===== src/rtl/fifo_pkg.sv =====
// fifo_pkg: shared defaults for the FIFO control slice.
//   DEF_DEPTH     - default number of RAM entries (power of 2, >= 4)
//   DEF_AF_MARGIN - almost_full fires this many entries below DEPTH
//   DEF_AE_LEVEL  - default almost_empty threshold (entries)
package fifo_pkg;

  localparam int DEF_DEPTH     = 8;
  localparam int DEF_AF_MARGIN = 2;
  localparam int DEF_AE_LEVEL  = 2;

endpackage


===== src/rtl/fifo_ptr_cnt.sv =====
// fifo_ptr_cnt: WIDTH-bit wrapping pointer counter.
//   clk - clock, all state on posedge
//   rst - synchronous active-high reset (ptr -> 0)
//   clr - synchronous clear (ptr -> 0), wins over inc
//   inc - advance ptr by one, wrapping mod 2^WIDTH
//   ptr - current counter value
module fifo_ptr_cnt #(
  parameter int WIDTH = 4
) (
  input  logic             clk,
  input  logic             rst,
  input  logic             clr,
  input  logic             inc,
  output logic [WIDTH-1:0] ptr
);

  logic [WIDTH-1:0] cnt_q;
  logic [WIDTH-1:0] cnt_d;

  always_comb begin
    cnt_d = cnt_q;
    if (clr) begin
      cnt_d = '0;
    end else if (inc) begin
      cnt_d = cnt_q + WIDTH'(1);
    end
  end

  always_ff @(posedge clk) begin
    if (rst) begin
      cnt_q <= '0;
    end else begin
      cnt_q <= cnt_d;
    end
  end

  assign ptr = cnt_q;

endmodule


===== src/rtl/fifo_ctrl.sv =====
// fifo_ctrl: pointer/flag controller for an external single-clock FIFO RAM.
//   clk, rst        - clock, synchronous active-high reset
//   flush           - discard all contents (pointers -> 0)
//   clr_err         - clear sticky overflow/underflow
//   w_en, r_en      - write / read requests
//   w_ptr, r_ptr    - RAM write / read indices
//   full, empty     - occupancy flags (combinational from registered pointers)
//   almost_full     - count >= AF_LEVEL
//   almost_empty    - count <= AE_LEVEL
//   count           - occupancy 0..DEPTH
//   rd_valid        - RAM data_out valid (accepted read delayed one cycle)
//   overflow        - sticky: write attempted while full
//   underflow       - sticky: read attempted while empty
module fifo_ctrl
  import fifo_pkg::*;
#(
  parameter int DEPTH     = DEF_DEPTH,
  parameter int PTR_WIDTH = $clog2(DEPTH),
  parameter int AF_LEVEL  = DEPTH - DEF_AF_MARGIN,
  parameter int AE_LEVEL  = DEF_AE_LEVEL
) (
  input  logic                 clk,
  input  logic                 rst,
  input  logic                 flush,
  input  logic                 clr_err,
  input  logic                 w_en,
  input  logic                 r_en,
  output logic [PTR_WIDTH-1:0] w_ptr,
  output logic [PTR_WIDTH-1:0] r_ptr,
  output logic                 full,
  output logic                 empty,
  output logic                 almost_full,
  output logic                 almost_empty,
  output logic [PTR_WIDTH:0]   count,
  output logic                 rd_valid,
  output logic                 overflow,
  output logic                 underflow
);

  localparam int CW = PTR_WIDTH + 1;
  localparam logic [CW-1:0] AF_THR = CW'(AF_LEVEL);
  localparam logic [CW-1:0] AE_THR = CW'(AE_LEVEL);

  logic [CW-1:0] wptr;
  logic [CW-1:0] rptr;
  logic          wr_acc;
  logic          rd_acc;

  logic rd_valid_q, rd_valid_d;
  logic overflow_q, overflow_d;
  logic underflow_q, underflow_d;

  // Extra MSB on each pointer separates full (lap apart) from empty (same lap).
  fifo_ptr_cnt #(.WIDTH(CW)) u_wptr (
    .clk (clk),
    .rst (rst),
    .clr (flush),
    .inc (wr_acc),
    .ptr (wptr)
  );

  fifo_ptr_cnt #(.WIDTH(CW)) u_rptr (
    .clk (clk),
    .rst (rst),
    .clr (flush),
    .inc (rd_acc),
    .ptr (rptr)
  );

  always_comb begin
    empty        = (wptr == rptr);
    full         = (wptr[PTR_WIDTH] != rptr[PTR_WIDTH]) &&
                   (wptr[PTR_WIDTH-1:0] == rptr[PTR_WIDTH-1:0]);
    count        = wptr - rptr;
    almost_full  = (count >= AF_THR);
    almost_empty = (count <= AE_THR);
    w_ptr        = wptr[PTR_WIDTH-1:0];
    r_ptr        = rptr[PTR_WIDTH-1:0];
  end

  always_comb begin
    wr_acc      = w_en && !full && !flush;
    rd_acc      = r_en && !empty && !flush;
    rd_valid_d  = rd_acc;
    overflow_d  = overflow_q;
    underflow_d = underflow_q;
    // A set event in the same cycle takes precedence over clr_err.
    if (w_en && full && !flush) begin
      overflow_d = 1'b1;
    end else if (clr_err) begin
      overflow_d = 1'b0;
    end
    if (r_en && empty && !flush) begin
      underflow_d = 1'b1;
    end else if (clr_err) begin
      underflow_d = 1'b0;
    end
  end

  always_ff @(posedge clk) begin
    if (rst) begin
      rd_valid_q  <= 1'b0;
      overflow_q  <= 1'b0;
      underflow_q <= 1'b0;
    end else begin
      rd_valid_q  <= rd_valid_d;
      overflow_q  <= overflow_d;
      underflow_q <= underflow_d;
    end
  end

  assign rd_valid  = rd_valid_q;
  assign overflow  = overflow_q;
  assign underflow = underflow_q;

endmodule


===== config.mk =====
export PLATFORM = asap7
export DESIGN_NAME = fifo_ctrl
export DESIGN_NICKNAME = d
export VERILOG_FILES = /design/src/rtl/fifo_pkg.sv /design/src/rtl/fifo_ptr_cnt.sv /design/src/rtl/fifo_ctrl.sv
export SDC_FILE = /design/constraint.sdc
export NUM_CORES = 1
export LEC_CHECK = 0
export BUFFER_PORTS_ARGS = -buffer_cell BUFx4_ASAP7_75t_R
export CAP_MARGIN = 15
export CELL_PAD_IN_SITES_DETAIL_PLACEMENT = 1
export CELL_PAD_IN_SITES_GLOBAL_PLACEMENT = 2
export CORE_UTILIZATION = 25
export CORNER = BC
export CTS_CLUSTER_DIAMETER = 15
export DETAILED_ROUTE_END_ITERATION = 8
export PLACE_DENSITY = 0.62
export SLEW_MARGIN = 20
export SYNTH_ARGS = -nofsm -noshare
export SYNTH_HDL_FRONTEND = slang
export SYNTH_SLANG_ARGS = --single-unit

===== constraint.sdc =====
# times in ps, capacitances in fF
create_clock -name clk -period 450 [get_ports clk]
set_input_delay 67.5 -clock clk [delete_from_list [all_inputs] [get_ports clk]]
set_output_delay 67.5 -clock clk [all_outputs]
set_load 5 [all_outputs]

; Word level (Yosys, flattened, before mapping)
; Index checks and enable logic that the tools add are counted.
[totals]
ff_bits = 11
in_bits = 6
[classes]
addsub = 3
magnitude_cmp = 2
n_eq_ne = 3
muxes = 3
reduce_logical = 15
[ops]
columns = operator, n
row1 = $logic_and A1 B1 Y1, 9
row2 = $add A4 B1 Y4 const B, 2
row3 = $eq A4 B4 Y1, 1
row4 = $ge A4 B3 Y1 const B, 1
row5 = $le A4 B2 Y1 const B, 1
row6 = $reduce_bool A2 Y1, 2
row7 = $sub A4 B4 Y4, 1
row8 = $eq A3 B3 Y1, 1
row9 = $logic_not A1 Y1, 3
row10 = $mux W1, 3
row11 = $reduce_or A2 Y1, 1
row12 = $ne A1 B1 Y1, 1

; Depth between registers and ports, before layout
; Gate-level depths: netlist of the first run.
[logic_depth]
word_depth = 5
depth_mapped = 7
ltp_nobuf = 6

; By module
; Synthesis of the first run repeated with hierarchy kept, for this count alone.
[hier_totals]
cells_unflattened = 87
hier_area_um2 = 11.270
[by_module_without_submodules]
columns = module, instances, cells_each, area_per_inst_um2, seq_area_each_um2
row1 = fifo_ptr_cnt, 2, 22, 3.178, 1.166
row2 = fifo_ctrl, 1, 43, 4.913, 0.875

; Least setup slack after synthesis of the first run
; No wires, ideal clock.
[synth_timing]
kind = flip-flop to output port
from = register u_rptr.cnt_q[0] (netlist: u_rptr.ptr[0])
to = output port almost_empty
arrival_time_ps = 186.6
required_ps = 382.5
setup_slack_ps = 195.9
stages_incl_launch_ff = 7
path_cell_list = DFFHQNx1 > INVx1 > NAND2x1 > FAx1 > XNOR2x2 > INVx1 > AOI221x1
[synth_via]
elab_chain_cells = 2
[synth_rtl]
columns = item, line_no
row1 = from (decl), fifo_ptr_cnt.sv:17  ; logic [WIDTH-1:0] cnt_q;
row2 = from (signal assigned), fifo_ptr_cnt.sv:33  ; cnt_q <= cnt_d;
row3 = $sub A4 B4 Y4, fifo_ctrl.sv:74  ; count = wptr - rptr;
row4 = via count[2], fifo_ctrl.sv:34  ; output logic [PTR_WIDTH:0] count,
row5 = $le A4 B2 Y1, fifo_ctrl.sv:76  ; almost_empty = (count <= AE_THR);
row6 = to (decl), fifo_ctrl.sv:33  ; output logic almost_empty,
; The timed path passes the listed nets, and every way through them passes these cells.

; Worst setup path after layout of the first run
[layout_timing]
from = register u_rptr.cnt_q[0] (netlist: u_rptr.ptr[0])
to = output port almost_full
[layout_via]
elab_chain_cells = 2
[layout_rtl]
columns = item, line_no
row1 = $sub A4 B4 Y4, fifo_ctrl.sv:74
row2 = $ge A4 B3 Y1, fifo_ctrl.sv:75  ; almost_full = (count >= AF_THR);
row3 = to (decl), fifo_ctrl.sv:32  ; output logic almost_full,
; No other way between the ends.

==> metrics.md, run 1 <==
| Metric | Value |
|---|---|
| Classification of the worst-slack hold path | `register to register` |
| Number of nets produced by synthesis | `107` |
| Via count of the first global-routing pass | `895` |
| CP Capture Type | `primary output` |
| Global placement routability congestion | `0.477` |
| Upper clock frequency limit | `3460 MHz` |
| Netlist Area Pre-Place | `12.1 um2` |
| Non-filler cells, final | `164` |
| Total CTS buffers | `3` |
| Sequential-to-total area share from yosys stat | `26.5%` |
| Final period demand of the worst path | `289 ps` |
| Outcome | `finished, final reports clean` |
| Buffers inserted during post-CTS setup optimization | `0` |
| Per-cell routed wire length | `1.51 um` |
| P&R area growth vs syn | `26.4%` |
| Total Routing Usage GR | `4.21%` |
| Slack of the critical path | `161 ps` |
| Pin count of the biggest net entering global routing | `11` |
| Standby leakage power | `10.4 nW` |
| CTS root buf | `BUFx2` |
| TritonCTS clock tree | `done` |
| Total detailed-routing wirelength | `247 um` |
| Count of routing violations after the opening detailed-route iteration | `11` |
| Final clock period utilization by the worst path | `64.3%` |
| Layout Skew | `1.61 ps` |
| Max VDD drop | `0.976 mV` |
| Total Nets Final | `122` |
| Starting density of the core | `25.9%` |
| # Max-Cap Violations | `0` |
| DRT antenna net count | `0` |
| Die Width | `8.95 um` |
| Crit path largest cell delay | `52 ps` |
| Most common cell after layout, fill and taps aside | `BUFx4` |
| Aggregate global routing overflow | `0` |
| Multi-input gate area in the final layout | `7.03 um2` |
| Cell Rows | `25` |
| Area enclosed by the die boundary | `80.2 um2` |
| Signal arrival time at the worst endpoint | `222 ps` |
| Router iterations before antenna repair | `2` |
| Critical path buffer and inverter count | `3` |
| Setup repair after global routing missed its margin | `no` |
| Synth Warn # | `1` |
| Area of all placed cells without fillers | `15.3 um2` |
| Post-cts repair resize count | `0` |
| Clock-pin slew reported for the worst setup and hold paths after clock tree synthesis | `17 ps` |
| Required arrival time at the worst endpoint | `383 ps` |
| Via density per instance | `5.30` |
| Post-Syn Instances | `100` |
| Setup TNS | `0 ps` |
| Slew Limit Headroom | `79.3%` |
| Slowest CP cell | `DFFHQNx1` |
| Level count of the clock H-tree | `1` |
| Number of I/O port buffers | `22` |
| Floorplan die height | `8.95 um` |
| I/O pin total | `23` |
| Placement-stage worst setup slack | `194 ps` |
| Post-synthesis cell type count | `34` |
| Total number of vias | `870` |
| Highest-count cells in the layout ignoring fill and taps | `BUFx4 (22), INVx1 (16), DFFHQNx1 (11)` |
| Pwr per Cell Area | `5650 mW/mm2` |
| Synthesized area per cell | `0.121 um2` |
| Endpoints failing hold | `0` |
| Top fanout value on the critical path | `6` |
| Total cell area at the placement stage | `14.8 um2` |
| Antenna cell count | `0` |
| Sinks on Clock Net | `11` |
| Number of instances in the placed design | `160` |
| Category of the worst setup path launch point | `register` |
| Cells traversed along the worst timing path | `INVx1 > NAND2x1 > FAx1 > XNOR2x2 > INVx1 > AO22x1 > BUFx4` |
| Flip-flop and latch area | `3.21 um2` |
| Number of setup violations in the final report | `0` |
| Core Box Area | `46.7 um2` |
| Worst slew pin tran | `66.1 ps` |
| Remaining DRCs | `0` |
| Detailed placement HPWL | `210 um` |
| Kind of critical path | `register to primary output` |
| Later-pin clock latency in the skew report | `30 ps` |
| Global-route wire length before repair | `416 um` |
| Maximum buffer depth of the clock tree | `2` |
| Cell type with the highest occurrence count on the critical path | `INVx1` |
| Number of fillers in the final layout | `282` |
| Share of cells above drive strength 1 | `45.6%` |
| Final Max Tran Viols | `0` |
| Gate family responsible for the most delay along the worst path | `buffers and inverters` |
| Quantity of hold-fixing buffers added after cts | `0` |
| Number of flip-flops and latches in the synthesized netlist | `11` |
| Final Util | `32.8%` |
metrics by stage:
stage | power [W] | hold WS (ps)
2_1_floorplan | 0.0000465 | 47.9
3_3_place_gp | 0.0000500 | 53.5
3_5_place_dp | 0.0000500 | 54.5
4_1_cts | 0.0000870 | 54.4
5_1_grt | 0.0000889 | 56.4
6_report | 0.0000863 | 54.6
cell families after synthesis:
kind of cell,share of synthesized area (%)
xor+xnor,10.7
compound gates,27.0
buf+inv,15.3
simple gates,18.7
fa+ha+maj,1.69
flops,26.5
metal layers:
metal / wire length [um] / GRT usage [%]
M3: 118 / 8.07
M6: 0 / 0
M2: 97 / 8.56
M5: 9 / 1.87
M7: 0 / 0
M4: 21 / 2.10
cell type report:
cell class / instances / share of cell area (%)
clock buffer: 4 / 2.96
timing repair buffer: 22 / 14.7
multi-input combinational: 59 / 46.0
tap: 50 / 9.54
inverter: 18 / 5.82
sequential: 11 / 21.0
path summary, 6_finish.rpt:
path | cells past startpoint | from | end | slack, ps
max | 7 | u_rptr.ptr[0] | almost_full | 161
min | 2 | u_wptr.ptr[3] | u_wptr.ptr[3] | 55
max reg2reg | 6 | u_wptr.ptr[0] | underflow | 254
min reg2reg | 2 | u_wptr.ptr[3] | u_wptr.ptr[3] | 55
power by group:
group          total (W)  switching [W]  internal, W
clock          0.0000377      0.0000139    0.0000239
sequential     0.0000378    0.000000600    0.0000372
combinational  0.0000107     0.00000593   0.00000478
total          0.0000863      0.0000204    0.0000659
synth_stat cells:
| master | n | area share, % |
|---|---|---|
| INVx1 | 16 | 5.8 |
| DFFHQNx1 | 11 | 27 |
| BUFx2 | 10 | 6.0 |
| OR3x1 | 6 | 4.3 |
| AO21x1 | 5 | 3.6 |
| OAI21x1 | 5 | 4.8 |
| AND2x2 | 4 | 2.9 |
| OA211x2 | 4 | 3.9 |
| XNOR2x2 | 4 | 5.3 |
| NAND2x1 | 3 | 2.2 |
| OA21x2 | 3 | 2.5 |
| XOR2x2 | 3 | 4.0 |
| AND3x1 | 2 | 1.4 |
| AND4x1 | 2 | 1.7 |
| AO31x2 | 2 | 3.9 |
| AO32x1 | 2 | 1.9 |
| AND3x2 | 1 | 0.84 |
| AO221x1 | 1 | 1.2 |
| AO22x1 | 1 | 1.1 |
| AOI211x1 | 1 | 1.4 |
| AOI21x1 | 1 | 0.97 |
| AOI221x1 | 1 | 1.7 |
| BUFx3 | 1 | 0.72 |
| BUFx6f | 1 | 1.2 |
| FAx1 | 1 | 1.7 |
| INVx4 | 1 | 0.72 |
| INVx5 | 1 | 0.84 |
| NOR2x1 | 1 | 0.72 |
| OR2x2 | 1 | 0.72 |
| OR4x1 | 1 | 0.84 |
| OR4x2 | 1 | 0.97 |
| OR5x1 | 1 | 0.97 |
| OR5x2 | 1 | 1.1 |
| XNOR2x1 | 1 | 1.4 |
sequential cells by signal, indices dropped and copies added (netlist names):
| name | cells |
|---|---|
| u_wptr.ptr | 4 |
| u_rptr.ptr | 4 |
| underflow | 1 |
| overflow | 1 |
| rd_valid | 1 |
worst register-to-register path: stages (launching register included):
cell	delay (ps)
DFFHQNx1	64
XNOR2x1	32
INVx4	9
OR4x2	38
INVx5	13
AO32x1	18
AND2x2	15
No activity file was read; power rests on OpenSTA's default activity.
==> run 2, diff against run 1 <==
--- a/config.mk
+++ b/config.mk
@@ -5,6 +5,7 @@
 export SDC_FILE = /design/constraint.sdc
 export NUM_CORES = 1
 export LEC_CHECK = 0
+export ABC_AREA = 1
 export BUFFER_PORTS_ARGS = -buffer_cell BUFx4_ASAP7_75t_R
 export CAP_MARGIN = 15
 export CELL_PAD_IN_SITES_DETAIL_PLACEMENT = 1
@@ -13,7 +14,7 @@
 export CORNER = BC
 export CTS_CLUSTER_DIAMETER = 15
 export DETAILED_ROUTE_END_ITERATION = 8
-export PLACE_DENSITY = 0.62
+export PLACE_DENSITY = 0.6
 export SLEW_MARGIN = 20
 export SYNTH_ARGS = -nofsm -noshare
 export SYNTH_HDL_FRONTEND = slang
==> constraint.sdc (replaced) <==
# times in ps, capacitances in fF
create_clock -name clk -period 280 [get_ports clk]
set_input_delay 42 -clock clk [delete_from_list [all_inputs] [get_ports clk]]
set_output_delay 42 -clock clk [all_outputs]
set_load 5 [all_outputs]
==> run 2 against run 1 <==
  * Clock skew about the same
  * Flip-flop and latch count is the same
  * Utilization decreased by 0.72 points
  * Worst setup slack worse by 140 ps
  * Synthesized area increased by 18%
  * Critical endpoint is now almost_empty
  * Cell count rose by 15%
  * Combinational power rose by 100%
  * Sequential power up 59%
  * Die area rose by 14%
==> metrics.md, run 2 <==
| Metric | Value |
|---|---|
| Detailed placement HPWL | `235 um (+12%)` |
| Dominant cell type by area after synthesis | `DFFHQNx1` |
| Ys async rst share | `0% (unchanged)` |
| Setup TNS | `0 ps (unchanged)` |
| Category of the worst setup path launch point | `register` |
| Clock-pin slew reported for the worst setup and hold paths after clock tree synthesis | `16 ps (about the same)` |
| M3 track utilization from global routing | `7.97% (-0.10 points)` |
| Power spent charging and discharging nets | `0.0000345 W (+69%)` |
| Post-synthesis cell type count | `19 (-44%)` |
| # Max-Cap Violations | `0 (unchanged)` |
| Slowest CP cell | `DFFHQNx1` |
| Floorplan die height | `9.57 um (+6.9%)` |
| Total Nets Final | `142 (+16%)` |
| Outcome | `finished, final reports clean` |
| Max VDD drop | `0.941 mV (-3.6%)` |
| Worst R2R End | `u_rptr.ptr[1]` |
| Number of instances in the placed design | `184 (+15%)` |
| Remaining DRCs | `0 (unchanged)` |
| CTS root buf | `BUFx2` |
| Number of setup violations in the final report | `0 (unchanged)` |
| Share of Yosys cell area claimed by the top area cell type | `22.4% (-4.1 points)` |
| Per-cell routed wire length | `1.43 um (-5.0%)` |
| Share of cells above drive strength 1 | `37.3% (-8.3 points)` |
| Count of routing violations after the opening detailed-route iteration | `9 (-2)` |
| Sequential share of power | `49.4% (+5.5 points)` |
| Cell depth of the worst flop-to-flop path | `6 (unchanged)` |
| Netlist Area Pre-Place | `14.3 um2 (+18%)` |
| Synthesized area per cell | `0.122 um2 (+1.2%)` |
| Total number of vias | `887 (+2.0%)` |
| Signal arrival time at the worst endpoint | `215 ps (-7 ps)` |
| Classification of the worst-slack hold path | `primary input to register` |
| Gate family responsible for the most delay along the worst path | `flip-flops` |
| Worst r2r src | `u_rptr.ptr[0]` |
| Highest-count cells in the layout ignoring fill and taps | `BUFx4 (22), INVx1 (19), NAND2x1 (14)` |
| Starting density of the core | `26.2% (+0.26 points)` |
| Crit path largest cell delay | `56 ps (+3 ps)` |
| Hold-critical path endpoint | `underflow` |
| Setup repair after global routing missed its margin | `no` |
| Slew Limit Headroom | `80.2% (+0.87 points)` |
| Non-filler cells, final | `188 (+15%)` |
| Standby leakage power | `11.4 nW (+10%)` |
| TritonCTS clock tree | `done` |
| Primary flip-flop cell chosen by synthesis mapping | `DFFHQNx1` |
| Kind of critical path | `register to primary output` |
| Later-pin clock latency in the skew report | `30 ps (about the same)` |
| Number of nets produced by synthesis | `124 (+16%)` |
| CP Capture Type | `primary output` |
| Number of I/O port buffers | `22 (unchanged)` |
| Total CTS buffers | `3 (unchanged)` |
| Global placement routability congestion | `0.482 (+1.2%)` |
| DRT antenna net count | `0 (unchanged)` |
| Level count of the clock H-tree | `1 (unchanged)` |
| Critical path buffer and inverter count | `2 (-1)` |
| Antenna cell count | `0 (unchanged)` |
| Quantity of hold-fixing buffers added after cts | `0 (unchanged)` |
| Fraction of power consumed by combinational cells | `17.7% (+5.3 points)` |
| M4 usage | `1.84% (-0.26 points)` |
| Cell Rows | `27 (+8.0%)` |
| Router iterations before antenna repair | `2 (unchanged)` |
| Cells traversed along the worst timing path | `INVx1 > FAx1 > XOR2x2 > AO21x1 > AOI21x1 > BUFx4` |
| Endpoints failing hold | `0 (unchanged)` |
| Global-route M2 utilization | `8.75% (+0.19 points)` |
| Area enclosed by the die boundary | `91.5 um2 (+14%)` |
| Post-cts repair resize count | `0 (unchanged)` |
| Total Routing Usage GR | `4.15% (-0.061 points)` |
| Launch point of the worst path | `u_wptr.ptr[1]` |
| Final clock period utilization by the worst path | `91.8%` |
| Via count of the first global-routing pass | `965 (+7.8%)` |
| Pin count of the biggest net entering global routing | `8 (-3)` |
| Upper clock frequency limit | `3890 MHz` |
| Final Max Tran Viols | `0 (unchanged)` |
| Core Box Area | `54.7 um2 (+17%)` |
| Aggregate global routing overflow | `0 (unchanged)` |
| Post-Syn Instances | `117 (+17%)` |
| Internal power of the cells | `0.0000874 W (+33%)` |
| Most common cell after layout, fill and taps aside | `BUFx4` |
| Synth Warn # | `1 (unchanged)` |
| Switching Fraction | `28.3% (+4.6 points)` |
| Pwr per Cell Area | `6960 mW/mm2 (+23%)` |
| Final period demand of the worst path | `257 ps` |
| Worst slew pin tran | `63.4 ps (-2.77 ps)` |
| Most numerous cell types in the synthesized netlist | `INVx1 (19), NAND2x1 (14), AOI21x1 (12), NOR2x1 (12)` |
| Sequential-to-total area share from yosys stat | `22.4% (-4.1 points)` |
| Most frequently used cell type in the post-synthesis netlist | `INVx1` |
| Layout Skew | `1.57 ps (-0.0401 ps)` |
| Worst Hold Depth | `2 (unchanged)` |
| Maximum buffer depth of the clock tree | `2 (unchanged)` |
| Via density per instance | `4.72 (-11%)` |
| Total detailed-routing wirelength | `269 um (+8.9%)` |
| Number of flip-flops and latches in the synthesized netlist | `11 (unchanged)` |
| I/O pin total | `23 (unchanged)` |
| Global-route wire length before repair | `458 um (+10%)` |
| GRT busiest layer | `M2` |
| Sinks on Clock Net | `11 (unchanged)` |
| Die Width | `9.57 um (+6.9%)` |
| Clock power share | `32.9% (-11 points)` |
| Required arrival time at the worst endpoint | `238 ps (-145 ps)` |
| Hold path startpoint | `rst` |
| Flop2flop setup slack | `106 ps (-148 ps)` |
| P&R area growth vs syn | `22.4%` |
| Top fanout value on the critical path | `6 (unchanged)` |
| Buffers inserted during post-CTS setup optimization | `0 (unchanged)` |
| Cell types with the largest area share after synthesis | `DFFHQNx1 (22%), XOR2x2 (11%), AOI21x1 (9.8%)` |
[run 2: kinds of logic after synthesis]
kind of cell,count (synthesis),share of synthesized area [%]
buffers and inverters,32,14.2
DFF,11,22.4
adders and majority gates,1,1.43
xor gates and xnor gates,14,15.7
and+or+nand+nor,33,25.4
AOI/OAI and AO/OA,26,21.0
[run 2: how the worst max path moves through the flow]
stage / cells past startpoint / end / slack [ps]
5_1_grt: 7 / almost_empty / 13
3_5_place_dp: 6 / almost_empty / 56
4_1_cts: 6 / almost_empty / 21
2_1_floorplan: 8 / almost_empty / 62
3_3_place_gp: 7 / almost_empty / 58
6_report: 6 / almost_empty / 23
[run 2: layout make-up]
class / instances / area, um2
clock buffer: 4 / 0.292
fill: 326 / 37.2
inverter: 21 / 0.948
multi-input combinational: 74 / 9.08
sequential: 11 / 3.21
tap: 54 / 1.57
timing repair buffer: 24 / 2.42
[run 2: worst reg2reg max path, stage delays in order, from the launching register on]
cell      delay [ps]
DFFHQNx1          42
BUFx3             22
XOR2x2            41
NOR3x2            15
AOI21x1           21
NAND2x1           12
AOI21x1           10
[run 2: through the flow]
step | hold WS, ps | total power (W) | area (um2) | setup slack [ps] | utilization, %
after global routing | 21.3 | 0.000126 | 17.5 | 12.6 | 32.0
after CTS | 21.9 | 0.000123 | 17.5 | 21.1 | 32.0
after floorplan | 36.7 | 0.0000780 | 14.3 | 62.2 | -
final | 22.4 | 0.000122 | 17.5 | 22.8 | 32.0
after global placement | 48.3 | 0.0000843 | 17.2 | 57.8 | 31.5
after detailed placement | 48.5 | 0.0000843 | 17.2 | 56.4 | 31.5
[run 2: routing by layer]
layer  wire length (um)  vias to the layer above
M1                    -                      378
M2                  108                      464
M3                  126                       34
M4                   24                       11
M5                   11                        0
M6                    0                        0
M7                    0                        -
[run 2: power by group through the flow]
stage | combinational, W | clock [W] | sequential [W]
floorplan | 0.0000158 | 0 | 0.0000622
global placement | 0.0000219 | 0 | 0.0000623
detailed placement | 0.0000219 | 0 | 0.0000623
CTS | 0.0000220 | 0.0000411 | 0.0000602
global route | 0.0000227 | 0.0000431 | 0.0000602
finish | 0.0000216 | 0.0000401 | 0.0000602
==> run 3, diff against run 2 <==
==> constraint.sdc (replaced) <==
# times in ps, capacitances in fF
create_clock -name clk -period 280 [get_ports clk]
set_input_delay 14 -clock clk [delete_from_list [all_inputs] [get_ports clk]]
set_output_delay 14 -clock clk [all_outputs]
set_load 5 [all_outputs]
==> run 3 against run 2 <==
  * Routed wire length decreased by 1.1%
  * Combinational power decreased by 2%
  * Register-to-register slack got worse by 7 ps
  * Clock skew decreased by 0.12 ps
  * Cell count decreased by 0.53%
  * Clock power about the same
  * Largest power group unchanged
==> metrics.md, run 3 (synthesis gave the netlist of run 2 again) <==
| Metric | Value |
|---|---|
| Multi-input gate area in the final layout | `9.08 um2 (unchanged)` |
| Maximum buffer depth of the clock tree | `2 (unchanged)` |
| Total Routing Usage GR | `3.98% (-0.17 points)` |
| Classification of the worst-slack hold path | `primary input to register` |
| # Max-Cap Violations | `0 (unchanged)` |
| Max VDD drop | `1.16 mV (+24%)` |
| Die Width | `9.57 um (unchanged)` |
| Area enclosed by the die boundary | `91.5 um2 (unchanged)` |
| Total Power Consumption | `0.000122 W (+0.24%)` |
| Pwr per Cell Area | `7010 mW/mm2 (+0.83%)` |
| Slowest CP cell | `DFFHQNx1` |
| Floorplan die height | `9.57 um (unchanged)` |
| Number of I/O port buffers | `22 (unchanged)` |
| Via density per instance | `4.80 (+1.7%)` |
| Gate family responsible for the most delay along the worst path | `buffers and inverters` |
| Final period demand of the worst path | `239 ps (-18.2 ps)` |
| TritonCTS clock tree | `done` |
| Level count of the clock H-tree | `1 (unchanged)` |
| DRT antenna net count | `0 (unchanged)` |
| Post-cts repair resize count | `0 (unchanged)` |
| Pin count of the biggest net entering global routing | `8 (unchanged)` |
| Kind of critical path | `register to primary output` |
| Highest-count cells in the layout ignoring fill and taps | `BUFx4 (22), INVx1 (19), NAND2x1 (14)` |
| Later-pin clock latency in the skew report | `30 ps (about the same)` |
| Outcome | `finished, final reports clean` |
| Crit path largest cell delay | `57 ps (about the same)` |
| Setup repair after global routing missed its margin | `no` |
| Endpoints failing hold | `0 (unchanged)` |
| Final-layout worst hold slack | `5.80 ps (-16.6 ps)` |
| Required arrival time at the worst endpoint | `266 ps (+28 ps)` |
| Global-route wire length before repair | `443 um (-3.3%)` |
| Standby leakage power | `11.2 nW (-2.2%)` |
| Remaining DRCs | `0 (unchanged)` |
| Total CTS buffers | `3 (unchanged)` |
| Share of cells above drive strength 1 | `36.8% (-0.47 points)` |
| Critical path buffer and inverter count | `4 (+2)` |
| Flip-flop and latch area | `3.21 um2 (unchanged)` |
| Cell type with the highest occurrence count on the critical path | `INVx1` |
| Via count of the first global-routing pass | `957 (-0.83%)` |
| Most common cell after layout, fill and taps aside | `BUFx4` |
| Total number of vias | `897 (+1.1%)` |
| Upper clock frequency limit | `4180 MHz (+7.6%)` |
| Cell Rows | `27 (unchanged)` |
| Slew Limit Headroom | `80.2% (about the same)` |
| Buffers inserted during post-CTS setup optimization | `0 (unchanged)` |
| Final clock period utilization by the worst path | `85.4% (-6.5 points)` |
| P&R area growth vs syn | `21.7%` |
| Global placement routability congestion | `0.481 (-0.27%)` |
| Top fanout value on the critical path | `6 (unchanged)` |
| Number of setup violations in the final report | `0 (unchanged)` |
| CTS root buf | `BUFx2` |
| Core Box Area | `54.7 um2 (unchanged)` |
| Signal arrival time at the worst endpoint | `225 ps (+10 ps)` |
| Slack of the critical path | `41.0 ps (+18.2 ps)` |
| Starting density of the core | `26.2% (unchanged)` |
| Total detailed-routing wirelength | `266 um (-1.1%)` |
| Antenna cell count | `0 (unchanged)` |
| CP Capture Type | `primary output` |
| Per-cell routed wire length | `1.42 um (-0.59%)` |
| Setup TNS | `0 ps (unchanged)` |
| Total Nets Final | `141 (-0.70%)` |
| Placement-stage worst setup slack | `74.7 ps (+18.3 ps)` |
| Router iterations before antenna repair | `2 (unchanged)` |
| Category of the worst setup path launch point | `register` |
| Worst slew pin tran | `63.4 ps (+0.0693 ps)` |
| I/O pin total | `23 (unchanged)` |
| Number of fillers in the final layout | `313 (-4.0%)` |
| Count of routing violations after the opening detailed-route iteration | `16 (+7)` |
| Detailed placement HPWL | `233 um (-0.90%)` |
| Layout Skew | `1.45 ps (-0.122 ps)` |
| Clock-pin slew reported for the worst setup and hold paths after clock tree synthesis | `16 ps (about the same)` |
| Final Max Tran Viols | `0 (unchanged)` |
| Cells traversed along the worst timing path | `INVx2 > NOR2x1 > INVx1 > FAx1 > INVx1 > AO21x1 > AOI21x1 > BUFx4` |
| Aggregate global routing overflow | `0 (unchanged)` |
| Sinks on Clock Net | `11 (unchanged)` |
## run 3: report_power, final
part / internal [W] / total, W / switching, W
clock network: 0.0000190 / 0.0000403 / 0.0000213
registers: 0.0000599 / 0.0000607 / 0.000000797
logic: 0.00000857 / 0.0000212 / 0.0000127
## run 3: final cells by class
type / instances / share of cell area, %
multi-input combinational: 74 / 52.1
tap: 54 / 9.04
clock buffer: 4 / 1.67
timing repair buffer: 23 / 13.3
inverter: 21 / 5.44
sequential: 11 / 18.4
## run 3: repair_timing
| item | 4_1_cts | 5_1_grt |
|---|---|---|
| hold buffers | 1 | 0 |
| setup endpoints to repair | 0 | 0 |
| endpoints found under the hold margin | 3 | 0 |
## run 3: through the flow
| stage | util, % | cell area, um2 | std cells |
|---|---|---|---|
| after floorplan | - | 14.3 | 117 |
| after global placement | 31.2 | 17.1 | 182 |
| after detailed placement | 31.2 | 17.1 | 182 |
| after CTS | 31.8 | 17.4 | 187 |
| after global routing | 31.8 | 17.4 | 187 |
| final | 31.8 | 17.4 | 187 |
## run 3: worst paths after layout
| path | startpoint | to | slack [ps] | cells after the start |
|---|---|---|---|---|
| max reg2reg | u_rptr.ptr[0] | u_wptr.ptr[3] | 99 | 5 |
| min | rst | underflow | 6 | 3 |
| max | u_wptr.ptr[0] | almost_empty | 41 | 8 |
| min reg2reg | overflow | overflow | 48 | 3 |
## run 3: layer usage
metal	vias to the layer above	routed length (um)	GRT usage, %
M1	376	-	-
M2	478	105	7.81
M3	32	129	8.04
M4	11	21	1.84
M5	0	10	1.63
M6	0	0	0
M7	-	0	0
## run 3: tightest hold or removal path: stages
cell and delay, ps:
BUFx2 10, BUFx4 18, AOI21x1 6
